**config.mk**
```make
export PLATFORM = ihp-sg13g2
export DESIGN_NAME = sc_to_binary_multi_flat
export DESIGN_NICKNAME = d
export VERILOG_FILES = /design/src/rtl/sc_to_binary_multi_if.sv /design/src/rtl/sc_to_binary_multi.sv /design/src/flat_wrapper.sv
export SDC_FILE = /design/constraint.sdc
export NUM_CORES = 1
export LEC_CHECK = 0
export BUFFER_PORTS_ARGS = -buffer_cell sg13g2_buf_4
export CORE_UTILIZATION = 59
export DETAILED_ROUTE_END_ITERATION = 6
export GPL_TIMING_DRIVEN = 0
export PLACE_DENSITY_LB_ADDON = 0.25
export SLEW_MARGIN = 20
export SYNTH_ARGS = -nofsm -noshare
export SYNTH_HDL_FRONTEND = slang
export SYNTH_SLANG_ARGS = --single-unit
```
**constraint.sdc**
```tcl
create_clock -name clk -period 3.2 [get_ports clk]
set_clock_uncertainty 0.05 [all_clocks]
set_input_delay 0.64 -clock clk [delete_from_list [all_inputs] [get_ports clk]]
set_output_delay 0.64 -clock clk [all_outputs]
set_load 0.01 [all_outputs]
```
**src/rtl/sc_to_binary_multi_if.sv**
```systemverilog
// Host-side port bundle of the stochastic-to-binary converter: control, SC sample
// inputs and the valid/ready result channel.
interface sc_to_binary_multi_if #(
  parameter int CHANNELS = 4,
  parameter int SCALE_W  = 9
);
  localparam int OUT_W = SCALE_W + 1;

  logic                      start;
  logic                      clear;
  logic [SCALE_W-1:0]        maxnum;
  logic                      sc_valid;
  logic [CHANNELS-1:0]       sc_bit;
  logic                      busy;
  logic                      out_valid;
  logic                      out_ready;
  logic [CHANNELS*OUT_W-1:0] bnum;

  modport master (
    output start, clear, maxnum, sc_valid, sc_bit, out_ready,
    input  busy, out_valid, bnum
  );

  modport slave (
    input  start, clear, maxnum, sc_valid, sc_bit, out_ready,
    output busy, out_valid, bnum
  );
endinterface

```
**src/rtl/sc_to_binary_multi.sv**
```systemverilog
// Multi-channel stochastic-to-binary converter: counts ones over 2**LOG_LEN valid samples
// and scales by maxnum. Define SC_BIPOLAR_EN for signed bipolar decoding.
module sc_to_binary_multi #(
  parameter int CHANNELS = 4,
  parameter int LOG_LEN  = 8,
  parameter int SCALE_W  = 9
) (
  input logic                 clk,
  input logic                 rst_n,
  sc_to_binary_multi_if.slave bus
);
  localparam int OUT_W = SCALE_W + 1;
  localparam int CNT_W = LOG_LEN + 1;
`ifdef SC_BIPOLAR_EN
  localparam int PROD_W = LOG_LEN + 3 + SCALE_W + 1;
  localparam logic [CNT_W-1:0] L_CNT = CNT_W'(1 << LOG_LEN);
`else
  localparam int PROD_W = CNT_W + SCALE_W;
`endif
  localparam logic [CNT_W-1:0] LAST = CNT_W'((1 << LOG_LEN) - 1);

  typedef enum logic [1:0] {IDLE, ACCUM, SCALE, DONE} state_t;

  state_t                    state;
  state_t                    state_nx;
  logic [SCALE_W-1:0]        maxnum_q;
  logic [CNT_W-1:0]          ones_q [CHANNELS];
  logic [CNT_W-1:0]          sample_q;
  logic [PROD_W-1:0]         prod_d [CHANNELS];
  logic [PROD_W-1:0]         prod_q [CHANNELS];
  logic                      load_q;
  logic                      out_valid_q;
  logic [CHANNELS*OUT_W-1:0] bnum_q;
  logic [CHANNELS*OUT_W-1:0] bnum_d;
  logic                      last_sample;
  logic                      handshake;

  assign last_sample   = (state == ACCUM) && bus.sc_valid && (sample_q == LAST);
  assign handshake     = out_valid_q && bus.out_ready;
  assign bus.busy      = (state == ACCUM) || (state == SCALE);
  assign bus.out_valid = out_valid_q;
  assign bus.bnum      = bnum_q;

  // Next-state logic; clear overrides every other transition.
  always_comb begin
    state_nx = state;
    case (state)
      IDLE:    if (bus.start) state_nx = ACCUM;
      ACCUM:   if (last_sample) state_nx = SCALE;
      SCALE:   state_nx = DONE;
      DONE:    if (handshake) state_nx = IDLE;
      default: state_nx = IDLE;
    endcase
    if (bus.clear) state_nx = IDLE;
  end

`ifdef SC_BIPOLAR_EN
  logic signed [PROD_W-1:0] diff_ext [CHANNELS];
  logic signed [PROD_W-1:0] max_ext;
  logic signed [LOG_LEN+2:0] diff [CHANNELS];

  // Bipolar value is 2*ones - L, scaled as a signed product.
  always_comb begin
    max_ext = PROD_W'($signed({1'b0, maxnum_q}));
    for (int i = 0; i < CHANNELS; i++) begin
      diff[i]     = $signed({1'b0, ones_q[i], 1'b0}) - $signed({2'b00, L_CNT});
      diff_ext[i] = PROD_W'(diff[i]);
      prod_d[i]   = diff_ext[i] * max_ext;
    end
  end

  always_comb begin
    bnum_d = '0;
    for (int i = 0; i < CHANNELS; i++)
      bnum_d[i*OUT_W +: OUT_W] = OUT_W'($signed(prod_q[i]) >>> LOG_LEN);
  end
`else
  always_comb begin
    for (int i = 0; i < CHANNELS; i++)
      prod_d[i] = PROD_W'(ones_q[i]) * PROD_W'(maxnum_q);
  end

  // Truncating divide by L; the result never exceeds maxnum so the lane MSB is zero.
  always_comb begin
    bnum_d = '0;
    for (int i = 0; i < CHANNELS; i++)
      bnum_d[i*OUT_W +: OUT_W] = {1'b0, SCALE_W'(prod_q[i] >> LOG_LEN)};
  end
`endif

  always_ff @(posedge clk or negedge rst_n) begin
    if (!rst_n) begin
      state <= IDLE;
    end else begin
      state <= state_nx;
    end
  end

  // Products are registered in SCALE; bnum and out_valid load one cycle later in DONE.
  always_ff @(posedge clk or negedge rst_n) begin
    if (!rst_n) begin
      maxnum_q    <= '0;
      sample_q    <= '0;
      load_q      <= 1'b0;
      out_valid_q <= 1'b0;
      bnum_q      <= '0;
      for (int i = 0; i < CHANNELS; i++) begin
        ones_q[i] <= '0;
        prod_q[i] <= '0;
      end
    end else begin
      load_q <= 1'b0;
      if (bus.clear) begin
        sample_q    <= '0;
        out_valid_q <= 1'b0;
        for (int i = 0; i < CHANNELS; i++) ones_q[i] <= '0;
      end else begin
        case (state)
          IDLE: begin
            if (bus.start) begin
              maxnum_q <= bus.maxnum;
              sample_q <= '0;
              for (int i = 0; i < CHANNELS; i++) ones_q[i] <= '0;
            end
          end
          ACCUM: begin
            if (bus.sc_valid) begin
              sample_q <= sample_q + 1'b1;
              for (int i = 0; i < CHANNELS; i++)
                ones_q[i] <= ones_q[i] + CNT_W'(bus.sc_bit[i]);
            end
          end
          SCALE: begin
            load_q <= 1'b1;
            for (int i = 0; i < CHANNELS; i++) prod_q[i] <= prod_d[i];
          end
          DONE: begin
            if (load_q) begin
              bnum_q      <= bnum_d;
              out_valid_q <= 1'b1;
            end else if (handshake) begin
              out_valid_q <= 1'b0;
            end
          end
          default: ;
        endcase
      end
    end
  end
endmodule

```
**src/flat_wrapper.sv**
```systemverilog
// flat-port wrapper written by rule: the top's interface ports become plain ports
module sc_to_binary_multi_flat 
#(
  parameter int CHANNELS = 4,
  parameter int LOG_LEN  = 8,
  parameter int SCALE_W  = 9
)
  (clk, rst_n, bus_start, bus_clear, bus_maxnum, bus_sc_valid, bus_sc_bit, bus_out_ready, bus_busy, bus_out_valid, bus_bnum);
  sc_to_binary_multi_if #(.CHANNELS(CHANNELS), .SCALE_W(SCALE_W)) bus_i ();
  input logic clk;
  input logic rst_n;
  input wire logic [$bits(bus_i.start)-1:0] bus_start;
  input wire logic [$bits(bus_i.clear)-1:0] bus_clear;
  input wire logic [$bits(bus_i.maxnum)-1:0] bus_maxnum;
  input wire logic [$bits(bus_i.sc_valid)-1:0] bus_sc_valid;
  input wire logic [$bits(bus_i.sc_bit)-1:0] bus_sc_bit;
  input wire logic [$bits(bus_i.out_ready)-1:0] bus_out_ready;
  output wire logic [$bits(bus_i.busy)-1:0] bus_busy;
  output wire logic [$bits(bus_i.out_valid)-1:0] bus_out_valid;
  output wire logic [$bits(bus_i.bnum)-1:0] bus_bnum;
  assign bus_i.start = bus_start;
  assign bus_i.clear = bus_clear;
  assign bus_i.maxnum = bus_maxnum;
  assign bus_i.sc_valid = bus_sc_valid;
  assign bus_i.sc_bit = bus_sc_bit;
  assign bus_i.out_ready = bus_out_ready;
  assign bus_busy = bus_i.busy;
  assign bus_out_valid = bus_i.out_valid;
  assign bus_bnum = bus_i.bnum;
  sc_to_binary_multi #(.CHANNELS(CHANNELS), .LOG_LEN(LOG_LEN), .SCALE_W(SCALE_W)) u_core (.clk(clk), .rst_n(rst_n), .bus(bus_i));
endmodule
```
==> results of run 1 <==
-- routing by layer --
layer | up-vias | part of all wire
Metal4 | 113 | 0.16
Metal5 | - | 0.0068
Metal1 | 10570 | -
Metal2 | 10190 | 0.43
Metal3 | 2053 | 0.40
-- sequential cells by signal, indices dropped and copies added, names as in the netlist --
name	count
u_core.state	2
u_core.bus.out_valid	1
u_core.maxnum_q	9
u_core.sample_q	9
u_core.load_q	1
u_core.ones_q	36
u_core.bnum_d	36
u_core.bus.bnum	36
-- critical path, delay by kind of cell, from the launching register on --
family                 cells  cell delay (ps)
AO/OA/AOI/OAI              1              110
XOR/XNOR                   7             1070
buffers and inverters     23             1680
flip-flops                 1              190
multiplexers               1              160
AND/OR/NAND/NOR            1              150
-- report_power, final --
group	switching [mW]	total, mW	internal (mW)
Combinational	0.724	1.41	0.683
Clock	0.702	2.19	1.48
Sequential	0.00927	2.24	2.23
Total	1.44	5.84	4.40
-- how the worst max path moves through the flow --
stage,to,cells after the start
2_1_floorplan,u_core.bnum_d[38],23
3_3_place_gp,u_core.bnum_d[27],23
3_5_place_dp,u_core.bnum_d[17],32
4_1_cts,u_core.bnum_d[27],27
6_report,u_core.bnum_d[30],33
5_1_grt,u_core.bnum_d[30],33
-- per-stage QoR --
| stage | hold WS, ps | cells |
|---|---|---|
| 2_1_floorplan | 212.4 | 2805 |
| 3_3_place_gp | 221.0 | 2856 |
| 3_5_place_dp | 225.5 | 3018 |
| 4_1_cts | 231.9 | 3360 |
| 5_1_grt | 242.6 | 3423 |
| 6_report | 229.6 | 3423 |
-- timing repair --
item,CTS,global route
pin swaps,187,132
endpoints found under the hold margin,0,0
setup buffers,300,110
endpoints found under the setup margin,34,25
resized for setup,293,127
-- final cells by class --
class	count	area (um2)
Multi-Input combinational cell	2310	23900
Fill cell	2384	13680
Sequential cell	130	6372
Timing Repair Buffer	576	6198
Buffer	272	3322
Clock buffer	49	1504
Inverter	80	442.7
Tie cell	4	29.03
Clock inverter	2	10.89
-- kinds of logic (layout without fill, tap and decap cells) --
logic type             count (synthesis)  count (layout)  share of synthesized area
AO/OA/AOI/OAI                        639             639                     0.1884
multiplexers                          57              57                    0.03119
XOR/XNOR                             445             445                     0.1948
AND/OR/NAND/NOR                     1169            1169                     0.2913
other                                  1               4                  0.0002189
flip-flops                           130             130                     0.1921
buffers and inverters                361             979                     0.1020
-- synthesized netlist by cell type, types with 33 or more instances --
| master | count |
|---|---|
| a21o_1 | 40 |
| a21oi_1 | 140 |
| a22oi_1 | 61 |
| and2_1 | 102 |
| buf_1 | 154 |
| buf_2 | 63 |
| buf_8 | 36 |
| dfrbpq_1 | 130 |
| inv_1 | 80 |
| mux2_1 | 57 |
| nand2_1 | 499 |
| nand2b_1 | 52 |
| nand3_1 | 65 |
| nand4_1 | 42 |
| nor2_1 | 185 |
| nor2b_1 | 49 |
| nor3_1 | 33 |
| o21ai_1 | 362 |
| or2_1 | 80 |
| xnor2_1 | 333 |
| xor2_1 | 112 |
==> results.sh, run 1 <==
export IMPL_maxCapViolCount=0
export IMPL_cp_start_kind="flip-flop"
export IMPL_cts_hold_buf=0
export IMPL_grt_max_degree=17
export IMPL_drv_slew=0
export IMPL_antenna_found_initial=0
export IMPL_cts_sinks=130
export IMPL_die_height_um=272.1
export IMPL_wl_metal3_mm=39.57
export IMPL_cp_startpoint="u_core.maxnum_q[0]"
export IMPL_clockBufferDepth=3
export IMPL_htree_levels=5
export IMPL_initial_utilization=0.5979
export IMPL_ys_warn_count=1
export IMPL_num_rows=62
export IMPL_fmaxAchievable_ghz=0.2801
export IMPL_metal2_length_mm=42.21
export IMPL_r2r_start="u_core.maxnum_q[0]"
export IMPL_crit_required_ps=3400
export IMPL_peakVddDrop_v=0.006438
export IMPL_min_to="u_core.bnum_d[14]"
export IMPL_place_congestion=0.5049
export IMPL_worst_setup_path_end_kind="flip-flop"
export IMPL_grt_total_usage=0.1636
export IMPL_finalHoldViolCount=0
export IMPL_vias=22930
export IMPL_min_from="u_core.bnum_d[14]"
export IMPL_dp_slack_ps=-2004
export IMPL_ff2ff_setup_slack_ps=-370
export IMPL_seq_area_frac_synth=0.1921
export IMPL_worstSetupPathType="flip-flop to flip-flop"
export IMPL_coreArea_um2=55460
export IMPL_syn_cell_area_um2=33160
export IMPL_pin_count=61
export IMPL_layout_drive_gt1_share=0.1545
export IMPL_tightest_slew_ps=364.2
export IMPL_synth_top_cell_area_share=0.1921
export IMPL_antenna_left=0
export IMPL_power_density_nw_per_um2=139.7
export IMPL_dr_wl_metal4_mm=16.11
export IMPL_postSynthAreaPerCell_um2=11.83
export IMPL_vias_per_cell=6.698
export IMPL_fin_util=0.7534
export IMPL_final_common_cell="buf_1"
export IMPL_tap_cells=0
export IMPL_insertion_delay_ps=380
export IMPL_path_clk_slew_ps=30
export IMPL_outcome="finished, violations left"
export IMPL_fin_crit_ps=3571
export IMPL_top_usage_layer="Metal2"
export IMPL_ys_types=37
export IMPL_hp_class="flip-flop to flip-flop"
export IMPL_synth_area_leader_cell="dfrbpq_1"
export IMPL_cp_arrival_ps=3770
export IMPL_synth_cells=2802
export IMPL_area_growth_pct=26.02
export IMPL_grt_overflow=0
export IMPL_place_area_um2=35090
export IMPL_finalWirelength_mm=98.56
export IMPL_cts_made_buffers=49
export IMPL_use_metal2=0.3952
export IMPL_drt_iter0_markers=2332
export IMPL_die_area_um2=74020
export IMPL_dr_pass1_iters=6
export IMPL_die_w_um=272.1
export IMPL_synthTopCellsByArea="dfrbpq_1, xnor2_1, nand2_1"
export IMPL_cpPeakStageDelay_ps=290
export IMPL_power_mw=5.837
export IMPL_clockRootBuffer="buf_8"
export IMPL_cts_tree="built"
export IMPL_antenna_cells=0
export IMPL_path_max_fanout=5
export IMPL_drv_fanout=1
export IMPL_reg2reg_to="u_core.bnum_d[30]"
export IMPL_nets=3442
export IMPL_grt_pass1_wl_mm=141.7
export IMPL_crit_top_cell="buf_1"
export IMPL_final_cell_mix="buf_1, nand2_1, o21ai_1, xnor2_1, nor2_1"
export IMPL_failed_checks="fanout limit, setup timing"
export IMPL_finalCritPeriodShare=1.116
export IMPL_setup_viol=15
export IMPL_holdPathStages=2
export IMPL_synth_seq_cells=130
export IMPL_fin_ws_ps=-370.6
export IMPL_power_leakage_nw=1214
export IMPL_finalSetupTns_ps=-2540
export IMPL_critPathSlowestCell="xnor2_1"
export IMPL_grtUsagemetal3=0.2451
export IMPL_relSlewSlack=0.8548
export IMPL_ys_flop_type="dfrbpq_1"
export IMPL_grt_metal4_usage=0.03126
export IMPL_drc=0
export IMPL_io_buffers=51
export IMPL_rsz0062_at_grt="true"
export IMPL_grt_pass1_vias=20620
export IMPL_route_detailed_wl_per_inst_um=28.79
export IMPL_fin_area_um2=41780
export IMPL_hpwl_mm=66.81
export IMPL_r2r_cells=33
Power figures use the tool's default switching activity.
==> inputs of run 2 (changes only) <==
--- a/config.mk
+++ b/config.mk
@@ -5,7 +5,7 @@
 export SDC_FILE = /design/constraint.sdc
 export NUM_CORES = 1
 export LEC_CHECK = 0
-export BUFFER_PORTS_ARGS = -buffer_cell sg13g2_buf_4
+export BUFFER_PORTS_ARGS = -buffer_cell sg13g2_buf_2
 export CORE_UTILIZATION = 59
 export DETAILED_ROUTE_END_ITERATION = 6
 export GPL_TIMING_DRIVEN = 0
==> results.sh, run 2 (same netlist as run 1, synthesis figures left out) <==
export IMPL_outcome="finished, violations left"
export IMPL_failed_checks="fanout limit, setup timing"
export IMPL_maxCapViolCount=0
export IMPL_die_height_um=272.1
export IMPL_worstSetupPathType="flip-flop to flip-flop"
export IMPL_place_area_um2=34820
export IMPL_cts_tree="built"
export IMPL_power_leakage_nw=1241
export IMPL_layout_drive_gt1_share=0.1462
export IMPL_finalHoldViolCount=0
export IMPL_cp_arrival_ps=3750
export IMPL_grt_max_degree=17
export IMPL_grt_pass1_vias=19940
export IMPL_drt_iter0_markers=2233
export IMPL_worst_setup_path_end_kind="flip-flop"
export IMPL_path_max_fanout=7
export IMPL_area_growth_pct=24.14
export IMPL_finalSetupTns_ps=-2467
export IMPL_clockBufferDepth=3
export IMPL_clockRootBuffer="buf_8"
export IMPL_coreArea_um2=55460
export IMPL_hpwl_mm=66.12
export IMPL_final_common_cell="buf_1"
export IMPL_relSlewSlack=0.8551
export IMPL_r2r_cells=26
export IMPL_die_w_um=272.1
export IMPL_antenna_cells=0
export IMPL_antenna_found_initial=0
export IMPL_vias_per_cell=6.611
export IMPL_wl_metal3_mm=37.97
export IMPL_fmaxAchievable_ghz=0.2816
export IMPL_path_clk_slew_ps=30
export IMPL_grt_total_usage=0.1571
export IMPL_pin_count=61
export IMPL_setup_viol=11
export IMPL_fin_crit_ps=3551
export IMPL_num_rows=62
export IMPL_holdPathStages=2
export IMPL_route_detailed_wl_per_inst_um=28.00
export IMPL_place_congestion=0.5015
export IMPL_metal2_length_mm=41.42
export IMPL_drc=0
export IMPL_vias=22250
export IMPL_insertion_delay_ps=380
export IMPL_hp_class="flip-flop to flip-flop"
export IMPL_io_buffers=51
export IMPL_final_cell_mix="buf_1, nand2_1, o21ai_1, xnor2_1, buf_2"
export IMPL_antenna_left=0
export IMPL_finalWirelength_mm=94.26
export IMPL_peakVddDrop_v=0.004939
export IMPL_power_density_nw_per_um2=140.9
export IMPL_dr_pass1_iters=5
export IMPL_drv_fanout=1
export IMPL_tap_cells=0
export IMPL_fin_area_um2=41160
export IMPL_tightest_slew_ps=363.3
export IMPL_grt_pass1_wl_mm=136.6
export IMPL_power_mw=5.799
export IMPL_dp_slack_ps=-1780
export IMPL_cts_made_buffers=49
export IMPL_nets=3385
export IMPL_finalCritPeriodShare=1.110
export IMPL_dr_wl_metal4_mm=14.22
export IMPL_initial_utilization=0.5979
export IMPL_highest_layer="Metal5"
export IMPL_cts_sinks=130
export IMPL_die_area_um2=74020
export IMPL_cp_start_kind="flip-flop"
export IMPL_drv_slew=0
export IMPL_htree_levels=5
export IMPL_crit_required_ps=3400
export IMPL_rsz0062_at_grt="true"
export IMPL_fin_ws_ps=-351.1
export IMPL_grt_overflow=0
## run 2: cell count changes in the layout (fill, tap and decap cells not counted), moves of 6 or more
cell,before,now
a21oi_1,116,127
a21oi_2,29,18
buf_1,505,467
buf_16,47,59
buf_2,143,185
buf_4,92,33
buf_8,110,96
nand2_1,446,452
nand2_2,61,55
## run 2: critical path, cell delays in order, from the launching register on
cell and delay [ps]:
dfrbpq_2 240, buf_1 100, buf_2 140, nand2_2 110, xnor2_1 130, xnor2_1 160, xnor2_1 140, xnor2_1 150
xor2_1 190, xnor2_1 140, buf_1 110, a21oi_2 60, o21ai_1 180, buf_2 140, a21oi_2 80, o21ai_1 160
nand4_1 160, a22oi_1 170, buf_8 120, buf_16 70, buf_1 90, a21oi_2 70, a21oi_2 70, o21ai_1 80
a21oi_1 90, xnor2_1 120, o21ai_1 90
## run 2: layer usage
| metal | global-route usage | vias to the layer above |
|---|---|---|
| Metal1 | - | 10460 |
| Metal2 | 0.3789 | 9891 |
| Metal3 | 0.2347 | 1820 |
| Metal4 | 0.02906 | 84 |
| Metal5 | 0.002255 | - |
## run 2: what timing repair did
action                     in CTS  in global routing
setup endpoints to repair      35                 21
pin swaps                     147                153
hold buffers                    0                  0
setup buffers                 206                114
resized for setup             274                133
## run 2: final timing paths
kind                                         start            endpoint  slack (ps)
worst max-delay path            u_core.maxnum_q[0]   u_core.bnum_d[18]        -350
worst min-delay path             u_core.bnum_d[14]   u_core.bnum_d[14]         230
worst max register to register  u_core.maxnum_q[0]   u_core.bnum_d[18]        -350
worst min register to register   u_core.bnum_d[14]   u_core.bnum_d[14]         230
max in group asynchronous                    rst_n  u_core.bus.bnum[1]        1310
min in group asynchronous                    rst_n   u_core.ones_q[11]         820
## run 2: layout make-up
type                       instances  area, um2
timing repair buffer             519       5594
fill                            2431      14300
sequential                       130       6378
multi-input combinational       2310      23810
clock buffer                      49       1504
inverter                          80      446.3
clock inverter                     2      10.89
tie                                4      29.03
buffer                           272       3389
## run 2: report_power, final
group / switching [mW] / internal, mW / total (mW)
clock: 0.692 / 1.48 / 2.18
sequential: 0.0130 / 2.23 / 2.25
combinational: 0.693 / 0.682 / 1.38
total: 1.40 / 4.40 / 5.80
## run 2: per-stage QoR
| stage | hold WS, ps | utilization | cells |
|---|---|---|---|
| 6_report | 230.1 | 0.7422 | 3366 |
| 5_1_grt | 246.9 | 0.7422 | 3366 |
| 4_1_cts | 232.3 | 0.7126 | 3270 |
| 3_5_place_dp | 225.6 | 0.6279 | 3019 |
| 3_3_place_gp | 221.0 | 0.6066 | 2856 |
| 2_1_floorplan | 212.4 | - | 2805 |
==> inputs of run 3 (changes only) <==
--- a/config.mk
+++ b/config.mk
@@ -6,7 +6,9 @@
 export NUM_CORES = 1
 export LEC_CHECK = 0
 export BUFFER_PORTS_ARGS = -buffer_cell sg13g2_buf_2
-export CORE_UTILIZATION = 59
+export CELL_PAD_IN_SITES_DETAIL_PLACEMENT = 1
+export CELL_PAD_IN_SITES_GLOBAL_PLACEMENT = 1
+export CORE_UTILIZATION = 45
 export DETAILED_ROUTE_END_ITERATION = 6
 export GPL_TIMING_DRIVEN = 0
 export PLACE_DENSITY_LB_ADDON = 0.25
==> results.sh, run 3 (same netlist as run 1, synthesis figures left out) <==
export IMPL_outcome="finished, violations left"
export IMPL_failed_checks="fanout limit, setup timing"
export IMPL_fin_crit_ps=3794
export IMPL_power_density_nw_per_um2=142.1
export IMPL_route_detailed_wl_per_inst_um=33.81
export IMPL_hp_class="flip-flop to flip-flop"
export IMPL_layout_drive_gt1_share=0.1526
export IMPL_num_rows=71
export IMPL_die_height_um=306.4
export IMPL_die_w_um=306.4
export IMPL_place_inst=3017
export IMPL_place_congestion=0.4701
export IMPL_worstSetupPathType="flip-flop to flip-flop"
export IMPL_die_area_um2=93910
export IMPL_peakVddDrop_v=0.002925
export IMPL_fin_util=0.5720
export IMPL_grt_pass1_wl_mm=163.1
export IMPL_finalSetupTns_ps=-3489
export IMPL_maxCapViolCount=0
export IMPL_cts_made_buffers=49
export IMPL_crit_top_cell="xnor2_1"
export IMPL_antenna_found_initial=0
export IMPL_htree_levels=5
export IMPL_drv_slew=0
export IMPL_cp_start_kind="flip-flop"
export IMPL_num_fill_cells=5403
export IMPL_drt_iter0_markers=1952
export IMPL_rsz0062_at_grt="true"
export IMPL_final_common_cell="buf_1"
export IMPL_fmaxAchievable_ghz=0.2636
export IMPL_path_clk_slew_ps=30
export IMPL_fin_area_um2=41560
export IMPL_relSlewSlack=0.8522
export IMPL_cpPeakStageDelay_ps=210
export IMPL_tightest_slew_ps=370.7
export IMPL_whs_ps=232.2
export IMPL_cts_tree="built"
export IMPL_setup_viol=12
export IMPL_grt_total_usage=0.1501
export IMPL_ff2ff_setup_slack_ps=-590
export IMPL_clockBufferDepth=3
export IMPL_grt_max_degree=17
export IMPL_io_buffers=51
export IMPL_fin_ws_ps=-594.3
export IMPL_antenna_cells=0
export IMPL_cts_hold_buf=0
export IMPL_dr_pass1_iters=5
export IMPL_area_growth_pct=25.35
export IMPL_crit_required_ps=3410
export IMPL_pin_count=61
export IMPL_drv_fanout=1
export IMPL_clockRootBuffer="buf_8"
export IMPL_initial_utilization=0.4563
export IMPL_power_leakage_nw=1839
export IMPL_hpwl_mm=78.59
export IMPL_finalHoldViolCount=0
export IMPL_cp_arrival_ps=4000
export IMPL_final_cell_count_no_fill=3389
export IMPL_coreArea_um2=72660
export IMPL_vias=22630
export IMPL_antenna_left=0
export IMPL_grt_overflow=0
export IMPL_worst_setup_path_end_kind="flip-flop"
export IMPL_finalWirelength_mm=114.6
export IMPL_nets=3408
export IMPL_vias_per_cell=6.677
export IMPL_place_area_um2=34810
export IMPL_insertion_delay_ps=390
export IMPL_cts_sinks=130
export IMPL_final_cell_mix="buf_1, nand2_1, o21ai_1, xnor2_1, nor2_1"
export IMPL_path_max_fanout=4
export IMPL_grt_pass1_vias=21610
export IMPL_finalCritPeriodShare=1.186
export IMPL_critPathSlowestCell="xor2_1"
export IMPL_tap_cells=0
export IMPL_drc=0
## run 3: through the flow
step | setup slack [ps] | total power, mW
after detailed placement | -1978 | 3.138
after global placement | -366.6 | 3.025
after floorplan | 217.3 | 2.700
final | -594.3 | 5.907
after global routing | -668.7 | 6.041
after CTS | -164.5 | 5.753
## run 3: final timing paths
kind                                    start                  end  depth (start not counted)
setup / recovery           u_core.maxnum_q[5]    u_core.bnum_d[18]                         28
hold / removal              u_core.bnum_d[10]    u_core.bnum_d[10]                          2
setup reg to reg           u_core.maxnum_q[5]    u_core.bnum_d[18]                         28
hold reg to reg             u_core.bnum_d[10]    u_core.bnum_d[10]                          2
max in group asynchronous               rst_n  u_core.bus.bnum[36]                          5
min in group asynchronous               rst_n  u_core.bus.bnum[23]                          2
## run 3: critical path, delay by kind of cell, from the launching register on
kind	cells	cell delay, ps
xor+xnor	7	1130
compound gates	6	790
simple gates	5	550
buf+inv	10	930
flops	1	190
## run 3: timing repair
item / in CTS / in global routing
cloned: 0 / 0
resized for setup: 353 / 91
setup buffers: 257 / 91
setup endpoints to repair: 35 / 19
pin swaps: 169 / 122
## run 3: where the power goes
| part | internal [mW] | switching, mW |
|---|---|---|
| Combinational | 0.701 | 0.765 |
| Clock | 1.49 | 0.710 |
| Sequential | 2.23 | 0.0108 |
## run 3: area by class of cell
| type | instances | area (um2) | area share |
|---|---|---|---|
| buffer | 273 | 3407 | 0.08199 |
| clock buffer | 49 | 1504 | 0.03619 |
| clock inverter | 2 | 10.89 | 0.0002619 |
| inverter | 80 | 453.6 | 0.01091 |
| multi-input combinational | 2310 | 23910 | 0.5753 |
| sequential | 130 | 6374 | 0.1534 |
| tie | 4 | 29.03 | 0.0006985 |
| timing repair buffer | 541 | 5871 | 0.1413 |
## run 3: routing by layer
metal	wire (um)	global-route usage
Metal3	46000	0.2180
Metal2	54730	0.3710
Metal5	312	0.0002196
Metal4	13550	0.02938
